<file path="src/rtl/alu_pkg.sv">
// Shared definitions for the ASCII command parser that feeds the 8-bit ALU:
// operator codes, character constants, parser state encoding and helpers.
package alu_pkg;

  localparam logic [7:0] OP_ADD   = 8'h2B;
  localparam logic [7:0] OP_SUB   = 8'h2D;
  localparam logic [7:0] OP_MUL   = 8'h2A;
  localparam logic [7:0] OP_DIV   = 8'h2F;
  localparam logic [7:0] OP_AND   = 8'h26;
  localparam logic [7:0] OP_OR    = 8'h7C;

  localparam logic [7:0] CH_SPACE = 8'h20;
  localparam logic [7:0] CH_ZERO  = 8'h30;
  localparam logic [7:0] CH_NINE  = 8'h39;
  localparam logic [7:0] CH_MINUS = 8'h2D;

  typedef enum logic [2:0] {
    S_A_START,
    S_A_NEG,
    S_A_DIG,
    S_B_START,
    S_B_NEG,
    S_B_DIG,
    S_ISSUE,
    S_ERROR
  } parser_state_e;

  function automatic logic is_operator(input logic [7:0] ch);
    return (ch == OP_ADD) || (ch == OP_SUB) || (ch == OP_MUL) ||
           (ch == OP_DIV) || (ch == OP_AND) || (ch == OP_OR);
  endfunction

  function automatic logic is_digit(input logic [7:0] ch);
    return (ch >= CH_ZERO) && (ch <= CH_NINE);
  endfunction

endpackage

</file>
<file path="src/rtl/alu_cmd_parser_dec_accumulator.sv">
// Decimal magnitude accumulator shared by both operands; flags values that
// would leave the signed 8-bit range (127 positive, 128 negative).
module dec_accumulator (
  input  logic       clock,
  input  logic       reset,
  input  logic [3:0] digit,
  input  logic       load,
  input  logic       step,
  input  logic       clear,
  input  logic       sign,
  output logic [7:0] magnitude,
  output logic       range_err
);

  logic [9:0]  acc;
  logic [10:0] acc_next;
  logic [10:0] limit;

  // range_err is not gated by step so the parser's step decision never loops back through it
  always_comb begin
    acc_next  = 11'(acc) * 11'd10 + {7'd0, digit};
    limit     = sign ? 11'd128 : 11'd127;
    range_err = (acc_next > limit);
  end

  always_ff @(posedge clock or negedge reset) begin
    if (!reset) begin
      acc <= '0;
    end else if (clear) begin
      acc <= '0;
    end else if (load) begin
      acc <= {6'd0, digit};
    end else if (step && !range_err) begin
      acc <= acc_next[9:0];
    end
  end

  assign magnitude = acc[7:0];

endmodule

</file>
<file path="src/rtl/alu_cmd_parser.sv">
// ASCII command parser "<A><op><B>=" presenting operands/operator to the ALU.
// Define ALU_CMD_PARSER_DIVZERO_EN to reject division by zero as a parse error.
module alu_cmd_parser
  import alu_pkg::*;
#(
  parameter logic [7:0] TERM_CHAR   = 8'h3D,
  parameter logic [7:0] ABORT_CHAR  = 8'h1B,
  parameter logic [7:0] RESYNC_CHAR = 8'h0A
) (
  input  logic       clock,
  input  logic       reset,
  input  logic [7:0] rx_data,
  input  logic       rx_valid,
  output logic       rx_ready,
  output logic [7:0] data_a,
  output logic [7:0] data_b,
  output logic [7:0] operation,
  output logic       cmd_valid,
  input  logic       cmd_ready,
  output logic       parse_error
);

  parser_state_e state, state_next;
  logic          accept;
  logic          sign;
  logic          acc_load, acc_step, acc_clear, sign_set;
  logic          lat_a, lat_b, err_set;
  logic [7:0]    magnitude;
  logic          range_err;
  logic [7:0]    signed_val;

  assign rx_ready   = (state != S_ISSUE);
  assign cmd_valid  = (state == S_ISSUE);
  assign accept     = rx_valid && rx_ready;
  assign signed_val = sign ? (~magnitude + 8'd1) : magnitude;

  dec_accumulator u_acc (
    .clock     (clock),
    .reset     (reset),
    .digit     (rx_data[3:0]),
    .load      (acc_load),
    .step      (acc_step),
    .clear     (acc_clear),
    .sign      (sign),
    .magnitude (magnitude),
    .range_err (range_err)
  );

  always_ff @(posedge clock or negedge reset) begin
    if (!reset) begin
      state       <= S_A_START;
      sign        <= 1'b0;
      data_a      <= '0;
      data_b      <= '0;
      operation   <= '0;
      parse_error <= 1'b0;
    end else begin
      state       <= state_next;
      parse_error <= err_set;
      if (acc_clear)     sign <= 1'b0;
      else if (sign_set) sign <= 1'b1;
      if (lat_a) begin
        data_a    <= signed_val;
        operation <= rx_data;
      end
      if (lat_b) data_b <= signed_val;
    end
  end

  always_comb begin
    state_next = state;
    acc_load   = 1'b0;
    acc_step   = 1'b0;
    acc_clear  = 1'b0;
    sign_set   = 1'b0;
    lat_a      = 1'b0;
    lat_b      = 1'b0;
    err_set    = 1'b0;
    if (state == S_ISSUE) begin
      if (cmd_ready) state_next = S_A_START;
    end else if (accept) begin
      if (rx_data == ABORT_CHAR) begin
        state_next = S_A_START;
        acc_clear  = 1'b1;
      end else if (state == S_ERROR) begin
        if ((rx_data == TERM_CHAR) || (rx_data == RESYNC_CHAR)) state_next = S_A_START;
      end else if (rx_data != CH_SPACE) begin
        case (state)
          S_A_START, S_B_START: begin
            if (is_digit(rx_data)) begin
              acc_load = 1'b1;
              if (state == S_A_START) state_next = S_A_DIG;
              else                    state_next = S_B_DIG;
            end else if (rx_data == CH_MINUS) begin
              sign_set = 1'b1;
              if (state == S_A_START) state_next = S_A_NEG;
              else                    state_next = S_B_NEG;
            end else begin
              state_next = S_ERROR;
            end
          end
          S_A_NEG, S_B_NEG: begin
            if (is_digit(rx_data)) begin
              acc_load = 1'b1;
              if (state == S_A_NEG) state_next = S_A_DIG;
              else                  state_next = S_B_DIG;
            end else begin
              state_next = S_ERROR;
            end
          end
          S_A_DIG: begin
            if (is_digit(rx_data)) begin
              acc_step = 1'b1;
              if (range_err) state_next = S_ERROR;
            end else if (is_operator(rx_data)) begin
              lat_a      = 1'b1;
              acc_clear  = 1'b1;
              state_next = S_B_START;
            end else begin
              state_next = S_ERROR;
            end
          end
          S_B_DIG: begin
            if (is_digit(rx_data)) begin
              acc_step = 1'b1;
              if (range_err) state_next = S_ERROR;
            end else if (rx_data == TERM_CHAR) begin
`ifdef ALU_CMD_PARSER_DIVZERO_EN
              if ((operation == OP_DIV) && (magnitude == '0)) begin
                state_next = S_ERROR;
              end else begin
                lat_b      = 1'b1;
                acc_clear  = 1'b1;
                state_next = S_ISSUE;
              end
`else
              lat_b      = 1'b1;
              acc_clear  = 1'b1;
              state_next = S_ISSUE;
`endif
            end else begin
              state_next = S_ERROR;
            end
          end
          default: state_next = S_ERROR;
        endcase
      end
      // Entering the error state abandons the partial operand and raises the pulse once
      if ((state_next == S_ERROR) && (state != S_ERROR)) begin
        err_set   = 1'b1;
        acc_clear = 1'b1;
      end
    end
  end

endmodule
</file>
<file path="config.mk">
export PLATFORM = asap7
export DESIGN_NAME = alu_cmd_parser
export DESIGN_NICKNAME = d
export VERILOG_FILES = /design/src/rtl/alu_pkg.sv /design/src/rtl/alu_cmd_parser_dec_accumulator.sv /design/src/rtl/alu_cmd_parser.sv
export SDC_FILE = /design/constraint.sdc
export NUM_CORES = 1
export LEC_CHECK = 0
export BUFFER_PORTS_ARGS = -buffer_cell BUFx3_ASAP7_75t_R
export CAP_MARGIN = 25
export CORE_MARGIN = 1
export CORE_UTILIZATION = 64
export CORNER = BC
export DETAILED_ROUTE_END_ITERATION = 12
export PLACE_DENSITY = 0.95
export SLEW_MARGIN = 20
export SYNTH_ARGS = -nofsm -noshare
export SYNTH_HDL_FRONTEND = slang
export SYNTH_SLANG_ARGS = --single-unit
</file>
<file path="constraint.sdc">
# times in ps, capacitances in fF
create_clock -name clock -period 655 [get_ports clock]
set_input_delay 65.5 -clock clock [delete_from_list [all_inputs] [get_ports clock]]
set_output_delay 65.5 -clock clock [all_outputs]
set_load 1 [all_outputs]
</file>
==> summary.md, run 1 <==
| Metric | Value |
|---|---|
| Post-detail-place hpwl | `692 um` |
| Clk slew on worst S/H paths | `29 ps` |
| Initial Util | `66.0%` |
| Port Buffers | `38` |
| Leakage | `0.0327 uW` |
| Pwr Density | `7510 mW/mm^2` |
| Pin count of the biggest net entering global routing | `40` |
| Worst R2R Setup Slack | `155 ps` |
| Clock buffer depth | `2` |
| CP startpoint kind | `flip-flop` |
| Setup TNS Final | `0 ps` |
| Commonest cells after routing, fill and taps aside | `INVx1, DFFASRHQNx1, TIEHIx1, BUFx3, NAND2x1` |
| H-tree levels | `2` |
| TritonCTS clock tree | `built` |
| Synthesized area | `47.2 sq um` |
| Critical Path Sink Type | `flip-flop` |
| Critical Path Most Common Cell | `OA211x2` |
| Primary FF master, synth | `DFFASRHQNx1` |
| GP Congestion | `0.563` |
| Final core occ | `74.0%` |
| Sequential area share after synthesis | `31.4%` |
| Core area | `71.4 sq um` |
| Clock Tree Root | `BUFx2` |
| Synth Warn # | `1` |
| Overflow after GRT | `0` |
| Post-Route WL | `890 um` |
| Via density | `7.02` |
| Post-route DRC | `0` |
| Cells along the critical path | `XOR2x2 -> NAND2x1 -> FAx1 -> OA211x2 -> OA211x2 -> OA211x2 -> OR3x1 -> NAND2x1 -> AND4x2 -> AO22x2 -> OA211x2 -> AND3x2` |
| #FFs+latches synth | `39` |
| Final Hold Viols | `0` |
| Die ar. | `112 sq um` |
| Vias after detailed routing | `3,508` |
| Slowest CP cell | `DFFASRHQNx1` |
| Hold_ws | `29.1 ps` |
| Max stage delay on crit path | `92 ps` |
| Final worst slack | `155 ps` |
| Post-CTS setup buffers | `0` |
| Commonest non-fill, non-tap cell in the layout | `INVx1` |
| Number of I/O pins | `39` |
| FF-to-FF Start | `u_acc.acc[3]` |
| RSZ-0062 raised after global routing | `no` |
| Rows | `31` |
| Peak supply drop | `0.00196 V` |
| Hold Crit Class | `in2async` |
| GRT Resource Usage Total | `10.0%` |
| Kind of critical path | `reg2reg` |
| Power, Total | `397 uW` |
| CP max FO | `14` |
| Worst-margin pin slew | `113 ps` |
| Vias in the first global route | `3,304` |
| Mean Syn Cell Area | `0.125 sq um` |
| ANT nets after route | `0` |
| DIE HEIGHT | `10.6 um` |
| Worst slack, placed | `165 ps` |
| Reg2reg path depth | `12` |
| Cts repair resizes | `0` |
| 1st-pass router iterations | `3` |
| Period utilisation layout | `76.4%` |
| Critical path data arrival time | `528 ps` |
| Crit path time final | `500 ps` |
| Async set-reset flop share out of synthesis | `100%` |
| Worst relative slew slack | `64.6%` |
| Num CTS Buffers | `5` |
| Die width | `10.6 um` |
| Fillers | `352` |
| Outcome | `completed` |
| 1st-iter DRT viols | `145` |
| Critical Path RT | `682 ps` |
| Wire per inst | `1.78 um` |
| Antenna Cells | `0` |
| Layout net count | `452` |
| Synth cell types | `36` |
| Final setup skew | `3.60 ps` |
| First-pass GRT wire length | `1490 um` |
| Hold Buf Count CTS | `0` |
| Worst skew pair latency | `40 ps` |
| Max frequency | `2000 MHz` |
| Mapped Cells | `376` |
| FF-to-FF End | `u_acc.acc[5]` |
| Final setup violation count | `0` |
| Clk sinks | `39` |
| Max-cap violation count | `0` |
| Area Overhead vs Synth | `12.1%` |
| Pins Over Slew Limit | `0` |
| Share of layout cells above drive strength 1 | `34.2%` |
==> per-layer routing <==
metal  track usage, %  routed length [um]  share of wire (%)  up-vias
M7                  0                   0                  0        -
M6                  0                   0                  0        0
M5               2.32                  22                2.5        2
M4               2.15                 101                 11       28
M3               21.5                 470                 53      276
M2               22.3                 294                 33     1882
M1                  -                   -                  -     1320
==> cells in the mapped netlist, drive strengths merged (7+ instances only) <==
master	n	share of area [%]
AND2	26	4.8
AND3	17	3.3
AO21	28	5.2
AOI21	8	2.0
BUF	22	4.0
DFFASRHQN	39	31
INV	55	5.1
NAND2	30	5.6
NOR2	24	4.5
OA21	19	4.1
OA211	10	2.5
OR2	9	1.7
OR3	10	1.9
OR4	10	2.2
XNOR2	23	7.9
XOR2	7	2.4
==> worst max-delay path by stage <==
stage | from | slack [ps] | end
after floorplan | u_acc.acc[4] | 223 | u_acc.acc[8]
after global placement | u_acc.acc[3] | 173 | u_acc.acc[7]
after detailed placement | u_acc.acc[3] | 165 | u_acc.acc[7]
after CTS | u_acc.acc[3] | 161 | u_acc.acc[5]
after global routing | u_acc.acc[3] | 145 | u_acc.acc[5]
final | u_acc.acc[3] | 155 | u_acc.acc[5]
==> critical path, delay by kind of cell, from the launching register on <==
family | cells | cell delay, ps
AO/OA/AOI/OAI | 5 | 174
AND/OR/NAND/NOR | 5 | 104
flip-flops | 1 | 92
adder cells (fa/ha/maj) | 1 | 67
XOR/XNOR | 1 | 47
==> state kept, by name, indices dropped and copies added (netlist names) <==
register / flops
state: 3
sign: 1
parse_error: 1
u_acc.acc: 10
data_b: 8
data_a: 8
operation: 8
==> logic make-up (layout without fill, tap and decap cells) <==
logic type                 count (synthesis)  in the layout  synth area share (%)
and+or+nand+nor                          137            137                  26.7
AOI/OAI and AO/OA                         88             88                  20.9
buffers and inverters                     77            101                  9.09
DFF                                       39             39                  31.4
xor gates and xnor gates                  30             30                  10.2
adders and majority gates                  4              4                  1.58
other                                      1             39                0.0928
==> cell type report <==
class	instances	area (sq um)	share of cell area (%)
inverter	55	2.41	4.55
sequential	39	14.8	28.0
tie	39	1.71	3.23
timing repair buffer	38	3.32	6.29
clock inverter	2	0.175	0.331
tap	62	1.81	3.42
multi-input combinational	259	28.0	53.1
clock buffer	6	0.598	1.13
==> where the power goes <==
group          leakage [uW]  total [uW]  switching, uW  internal [uW]
clock network      0.000576        55.5           32.5           23.0
logic                0.0278         223            107            116
registers           0.00433         118           32.8           85.1
total                0.0327         397            172            224
==> per-stage QoR <==
step | cells | area (sq um)
after floorplan | 414 | 48.8
after global placement | 492 | 52.1
after detailed placement | 492 | 52.1
after CTS | 500 | 52.8
after global routing | 500 | 52.8
final | 500 | 52.8
Note: power is estimated with default switching activity, not from simulation.
==> run 2: changes to the inputs <==
- CORE_UTILIZATION: 64 -> 54
- PLACE_DENSITY: 0.95 -> 0.87
- clock period: 655 -> 410 ps (I/O delays scaled with it)
==> run 2 against run 1 <==
  * Non-clock buffer count rose by 13
  * Global-route usage fell by 1.3 points
  * Sequential power rose by 43%
  * Routed wire length rose by 0.34%
  * Final cell count rose by 3.8%
  * Critical endpoint is now u_acc.acc[6]
==> summary.md, run 2 (same netlist as run 1, synthesis figures left out) <==
| Metric | Value |
|---|---|
| Outcome | `completed (unchanged)` |
| Clk slew on worst S/H paths | `29 ps (about the same)` |
| Overflow after GRT | `0 (unchanged)` |
| Clock buffer depth | `2 (unchanged)` |
| Via density | `6.73 (was 7.02)` |
| Share of layout cells above drive strength 1 | `36.1% (was 34.2%)` |
| Vias after detailed routing | `3,495 (was 3,508)` |
| 1st-pass router iterations | `3 (unchanged)` |
| Placed Cells | `508 (was 492)` |
| Number of I/O pins | `39 (unchanged)` |
| Cells along the critical path | `BUFx3 -> OR2x2 -> FAx1 -> OA211x2 -> OA211x2 -> OA211x2 -> OR3x1 -> NAND2x1 -> AND4x2 -> AO22x2 -> OA211x2 -> AND3x2 (was XOR2x2 -> NAND2x1 -> FAx1 -> OA211x2 -> OA211x2 -> OA211x2 -> OR3x1 -> NAND2x1 -> AND4x2 -> AO22x2 -> OA211x2 -> AND3x2)` |
| Hold Crit Class | `in2async (unchanged)` |
| Die width | `11.3 um (was 10.6 um)` |
| Slowest CP cell | `DFFASRHQNx1 (unchanged)` |
| FF-to-FF Start | `u_acc.acc[1] (was u_acc.acc[3])` |
| DIE HEIGHT | `11.3 um (was 10.6 um)` |
| Reg2reg path depth | `12 (unchanged)` |
| Design Area, Final | `54.3 sq um (was 52.8 sq um)` |
| Top reg by flops | `u_acc.acc (unchanged)` |
| Final setup violation count | `0 (unchanged)` |
| RSZ-0062 raised after global routing | `no (unchanged)` |
| GP Congestion | `0.601 (was 0.563)` |
| Post-route DRC | `0 (unchanged)` |
| Rows | `34 (was 31)` |
| Final setup skew | `4.48 ps (was 3.60 ps)` |
| Wire per inst | `1.72 um (was 1.78 um)` |
| Peak supply drop | `0.00375 V (was 0.00196 V)` |
| Buffers and inverters on the worst path | `1 (was 0)` |
| Core area | `85.3 sq um (was 71.4 sq um)` |
| Final core occ | `63.7% (was 74.0%)` |
| Pin count of the biggest net entering global routing | `40 (unchanged)` |
| Antenna Cells | `0 (unchanged)` |
| Layout net count | `465 (was 452)` |
| Final worst slack | `6.88 ps (was 155 ps)` |
| Grt M3 use | `18.0% (was 21.5%)` |
| Crit path capture | `u_acc.acc[6] (was u_acc.acc[5])` |
| M2 Usage GRT | `20.2% (was 22.3%)` |
| FF-to-FF End | `u_acc.acc[6] (was u_acc.acc[5])` |
| TritonCTS clock tree | `built (unchanged)` |
| Hold_ws | `6.43 ps (was 29.1 ps)` |
| GRT Resource Usage Total | `8.75% (was 10.0%)` |
| Initial Util | `55.3% (was 66.0%)` |
| ANT nets after route | `0 (unchanged)` |
| Max reg flops | `10 (unchanged)` |
| Die ar. | `129 sq um (was 112 sq um)` |
| Clock Tree Root | `BUFx2 (unchanged)` |
| Critical path data arrival time | `429 ps (was 528 ps)` |
| Pwr Density | `12,100 mW/mm^2 (was 7510 mW/mm^2)` |
| CP max FO | `11 (was 14)` |
| Dpl cell area | `53.2 sq um (was 52.1 sq um)` |
| Crit path time final | `403 ps (was 500 ps)` |
| Kind of critical path | `reg2reg (unchanged)` |
| Final Hold Viols | `0 (unchanged)` |
| First-pass GRT wire length | `1450 um (was 1490 um)` |
| Leakage | `0.0347 uW (was 0.0327 uW)` |
| Cts repair resizes | `0 (unchanged)` |
| Critical Path Most Common Cell | `OA211x2 (unchanged)` |
| M4 Resource Use GR | `2.15% (about the same)` |
| Critical Path RT | `436 ps (was 682 ps)` |
| Worst slack, placed | `16.2 ps (was 165 ps)` |
| Crit path depth | `12 (unchanged)` |
| Post-detail-place hpwl | `687 um (was 692 um)` |
| Worst-margin pin slew | `96.4 ps (was 113 ps)` |
| Non-filler instance count after layout | `519 (was 500)` |
| GR peak layer | `M2 (unchanged)` |
| Post-Route WL | `893 um (was 890 um)` |
| Clk sinks | `39 (unchanged)` |
| Critical Path Sink Type | `flip-flop (unchanged)` |
| Commonest non-fill, non-tap cell in the layout | `INVx1 (unchanged)` |
| Max-cap violation count | `0 (unchanged)` |
| Max frequency | `2480 MHz (was 2000 MHz)` |
| Vias in the first global route | `3,155 (was 3,304)` |
| Area Overhead vs Synth | `15.1% (was 12.1%)` |
| Period utilisation layout | `98.3% (was 76.4%)` |
| Max stage delay on crit path | `52 ps (was 92 ps)` |
| CP startpoint | `u_acc.acc[1] (was u_acc.acc[3])` |
| Pins Over Slew Limit | `0 (unchanged)` |
| CP startpoint kind | `flip-flop (unchanged)` |
| 1st-iter DRT viols | `75 (was 145)` |
| H-tree levels | `2 (unchanged)` |
| Worst relative slew slack | `69.9% (was 64.6%)` |
| Commonest cells after routing, fill and taps aside | `INVx1, BUFx3, DFFASRHQNx1, TIEHIx1, NAND2x1 (was INVx1, DFFASRHQNx1, TIEHIx1, BUFx3, NAND2x1)` |
| Delay-heaviest family, CP | `compound AO/OA/AOI/OAI gates (unchanged)` |
| Port Buffers | `38 (unchanged)` |
| Worst R2R Setup Slack | `7 ps (was 155 ps)` |
| Num CTS Buffers | `5 (unchanged)` |
| Worst skew pair latency | `40 ps (about the same)` |
-- run 2: cell count changes in the layout (fill, tap and decap cells not counted) --
cell	change
INVx5	-1
BUFx6f	+1
BUFx3	+12
BUFx8	+1
-- run 2: how the worst min path moves through the flow --
stage	start	to	slack, ps
2_1_floorplan	reset	data_a[0]	24
3_3_place_gp	operation[5]	operation[5]	37
3_5_place_dp	operation[5]	operation[5]	38
4_1_cts	reset	state[0]	9
5_1_grt	reset	state[2]	9
6_report	reset	state[0]	6
-- run 2: worst reg2reg max path, stage by stage (launching register included) --
cell and delay (ps):
DFFASRHQNx1 52, BUFx3 26, OR2x2 22, FAx1 40
OA211x2 39, OA211x2 30, OA211x2 31, OR3x1 24
NAND2x1 12, AND4x2 33, AO22x2 24, OA211x2 31
AND3x2 27
-- run 2: power by group --
part	leakage, uW	switching (uW)	internal, uW	total (uW)
Sequential	0.00433	33.4	136	169
Combinational	0.0297	192	200	392
Clock	0.000647	49.5	45.4	94.9
-- run 2: area by class of cell --
cell class,count,area (sq um)
clock buffer,7,0.773
clock inverter,1,0.0729
fill,433,31.0
inverter,55,2.41
multi-input combinational,259,28.0
sequential,39,14.8
tap,68,1.98
tie,39,1.71
timing repair buffer,51,4.52
-- run 2: metal layers --
metal  wire [um]  share of wire, %
M5            27               3.0
M7             0                 0
M3           441                49
M4           102                11
M2           322                36
M6             0                 0
-- run 2: through the flow --
stage	total power (uW)	setup TNS, ps
finish	656	0
global route	676	0
CTS	649	0
detailed placement	555	0
global placement	551	0
floorplan	511	-56.2
-- run 2: repair_timing --
item	in CTS	in global routing
hold buffers	0	0
endpoints found under the setup margin	0	7
setup buffers	0	3
==> run 3: changes to the inputs <==
- SETUP_SLACK_MARGIN: not set -> 15.0
==> run 3 against run 2 <==
  * Sequential power about the same
  * Count of clock-buffer cells in the layout unchanged
  * Sequential share of layout area down 0.47 points
  * Utilization up 1.1 points
  * Design area up 1.7%
  * Total power up 4.4%
  * Clock power up 0.9%
  * Largest cell class unchanged
==> summary.md, run 3 (same netlist as run 1, synthesis figures left out) <==
| Metric | Value |
|---|---|
| Via density | `6.74 (was 6.73)` |
| Fillers | `427 (was 433)` |
| GP Congestion | `0.560 (was 0.601)` |
| Area Overhead vs Synth | `17.1% (was 15.1%)` |
| Share of layout cells above drive strength 1 | `37.8% (was 36.1%)` |
| TritonCTS clock tree | `built (unchanged)` |
| Initial Util | `55.3% (unchanged)` |
| Placed Cells | `508 (unchanged)` |
| Post-Route WL | `926 um (was 893 um)` |
| Crit path time final | `394 ps (was 403 ps)` |
| Critical Path Sink Type | `flip-flop (unchanged)` |
| Vias in the first global route | `3,289 (was 3,155)` |
| Leakage | `0.0356 uW (was 0.0347 uW)` |
| Peak supply drop | `0.00396 V (was 0.00375 V)` |
| Vias after detailed routing | `3,544 (was 3,495)` |
| H-tree levels | `2 (unchanged)` |
| Rows | `34 (unchanged)` |
| Pwr Density | `12,400 mW/mm^2 (was 12,100 mW/mm^2)` |
| FF-to-FF Start | `u_acc.acc[1] (unchanged)` |
| Hold Buf Count CTS | `0 (unchanged)` |
| Hold Crit Class | `in2async (unchanged)` |
| Commonest cells after routing, fill and taps aside | `INVx1, BUFx3, DFFASRHQNx1, TIEHIx1, NAND2x1 (unchanged)` |
| Dpl cell area | `53.2 sq um (unchanged)` |
| P_int | `400 uW (was 381 uW)` |
| CP max FO | `6 (was 11)` |
| Clk sinks | `39 (unchanged)` |
| Clock Tree Root | `BUFx2 (unchanged)` |
| WL M4 | `119 um (was 102 um)` |
| Critical Path RT | `437 ps (was 436 ps)` |
| Max frequency | `2540 MHz (was 2480 MHz)` |
| Kind of critical path | `reg2reg (unchanged)` |
| Critical path data arrival time | `420 ps (was 429 ps)` |
| Port Buffers | `38 (unchanged)` |
| ANT nets after route | `0 (unchanged)` |
| Num CTS Buffers | `5 (unchanged)` |
| Psw | `284 uW (was 275 uW)` |
| Final Hold Viols | `0 (unchanged)` |
| Clock Power Share | `14.0% (was 14.5%)` |
| Worst-margin pin slew | `96.2 ps (was 96.4 ps)` |
| Antenna Cells | `0 (unchanged)` |
| RSZ-0062 raised after global routing | `yes (was no)` |
| Core area | `85.3 sq um (unchanged)` |
| Pin count of the biggest net entering global routing | `40 (unchanged)` |
| First-pass GRT wire length | `1500 um (was 1450 um)` |
| Multi-input gate area | `28.4 sq um (was 28.0 sq um)` |
| 1st-pass router iterations | `3 (unchanged)` |
| Comb power frac | `61.1% (was 59.8%)` |
| Final core occ | `64.8% (was 63.7%)` |
| Max-cap violation count | `0 (unchanged)` |
| Period utilisation layout | `96.0% (was 98.3%)` |
| 1st-iter DRT viols | `105 (was 75)` |
| Overflow after GRT | `0 (unchanged)` |
| Worst R2R Setup Slack | `16 ps (was 7 ps)` |
| CP startpoint kind | `flip-flop (unchanged)` |
| M2 WL | `298 um (was 322 um)` |
| Non-filler instance count after layout | `526 (was 519)` |
| DIE HEIGHT | `11.3 um (unchanged)` |
| Final setup violation count | `0 (unchanged)` |
| Post-route DRC | `0 (unchanged)` |
| Seq pwr share | `24.9% (was 25.8%)` |
| Clk slew on worst S/H paths | `28 ps (was 29 ps)` |
| Design Area, Final | `55.2 sq um (was 54.3 sq um)` |
| Worst relative slew slack | `69.9% (about the same)` |
| GRT Resource Usage Total | `8.99% (was 8.75%)` |
| Number of I/O pins | `39 (unchanged)` |
| CP startpoint | `u_acc.acc[1] (unchanged)` |
| Final setup skew | `4.00 ps (was 4.48 ps)` |
| Post-detail-place hpwl | `694 um (was 687 um)` |
| Worst skew pair latency | `40 ps (about the same)` |
| Switch share | `41.5% (was 41.9%)` |
| Layout net count | `472 (was 465)` |
| Clock buffer depth | `2 (unchanged)` |
| Die ar. | `129 sq um (unchanged)` |
| Max reg flops | `10 (unchanged)` |
| Register area | `14.8 sq um (unchanged)` |
| Wire per inst | `1.76 um (was 1.72 um)` |
| Wire length on M3 | `477 um (was 441 um)` |
| Top reg by flops | `u_acc.acc (unchanged)` |
| Die width | `11.3 um (unchanged)` |
| Pins Over Slew Limit | `0 (unchanged)` |
| Outcome | `completed (unchanged)` |
## run 3: cell count changes in the layout (fill, tap and decap cells not counted), sizes merged
cell   previous run  this run
BUF              58        64
OA211            10        11
## run 3: cell type report
class,count,share of cell area (%)
Clock buffer,7,1.40
Clock inverter,1,0.132
Inverter,55,4.36
Multi-Input combinational cell,260,51.4
Sequential cell,39,26.8
Tap cell,68,3.59
Tie cell,39,3.09
Timing Repair Buffer,57,9.24
## run 3: final timing paths
path                                 to  cells after the start
min                            state[2]                      1
max in group asynchronous     data_b[6]                      1
min reg2reg                operation[4]                      1
max reg2reg                u_acc.acc[7]                     12
min in group clock             state[0]                      3
max                        u_acc.acc[7]                     12
## run 3: metrics by stage
stage	power, uW	worst slack (ps)	hold WS [ps]	TNS [ps]
floorplan	511	-7.38	24.1	-55.9
detailed placement	556	14.8	38.4	0
finish	685	16.4	5.57	0
CTS	656	15.2	7.88	0
global route	705	9.50	4.93	0
global placement	551	22.7	37.5	0
## run 3: power by group through the flow
stage	Sequential, uW	Combinational, uW	Clock (uW)
3_3_place_gp	173	377	0
4_1_cts	170	390	96.4
2_1_floorplan	151	360	0
6_report	171	418	95.8
5_1_grt	172	433	100
3_5_place_dp	174	382	0
## run 3: critical path, cell delays in order (launching register included)
cell	delay [ps]
DFFASRHQNx1	57
XOR2x2	34
NAND2x1	9
FAx1	39
OA211x2	40
OA211x2	30
OA211x2	33
OR3x1	24
NAND2x1	12
AND4x2	29
AO22x2	21
OA211x2	28
AND3x2	22
## run 3: per-layer routing
metal | up-vias | part of all wire, % | global-route usage [%]
M4 | 34 | 13 | 2.15
M7 | - | 0 | 0
M2 | 1879 | 32 | 19.8
M6 | 0 | 0 | 0
M1 | 1361 | - | -
M5 | 0 | 3.3 | 2.27
M3 | 270 | 52 | 19.3
## run 3: timing repair
action | CTS | global route
gates cloned | 0 | 1
gates resized for setup | 0 | 4
setup buffers | 3 | 6
endpoints found under the setup margin | 8 | 11
pin swaps | 1 | 8
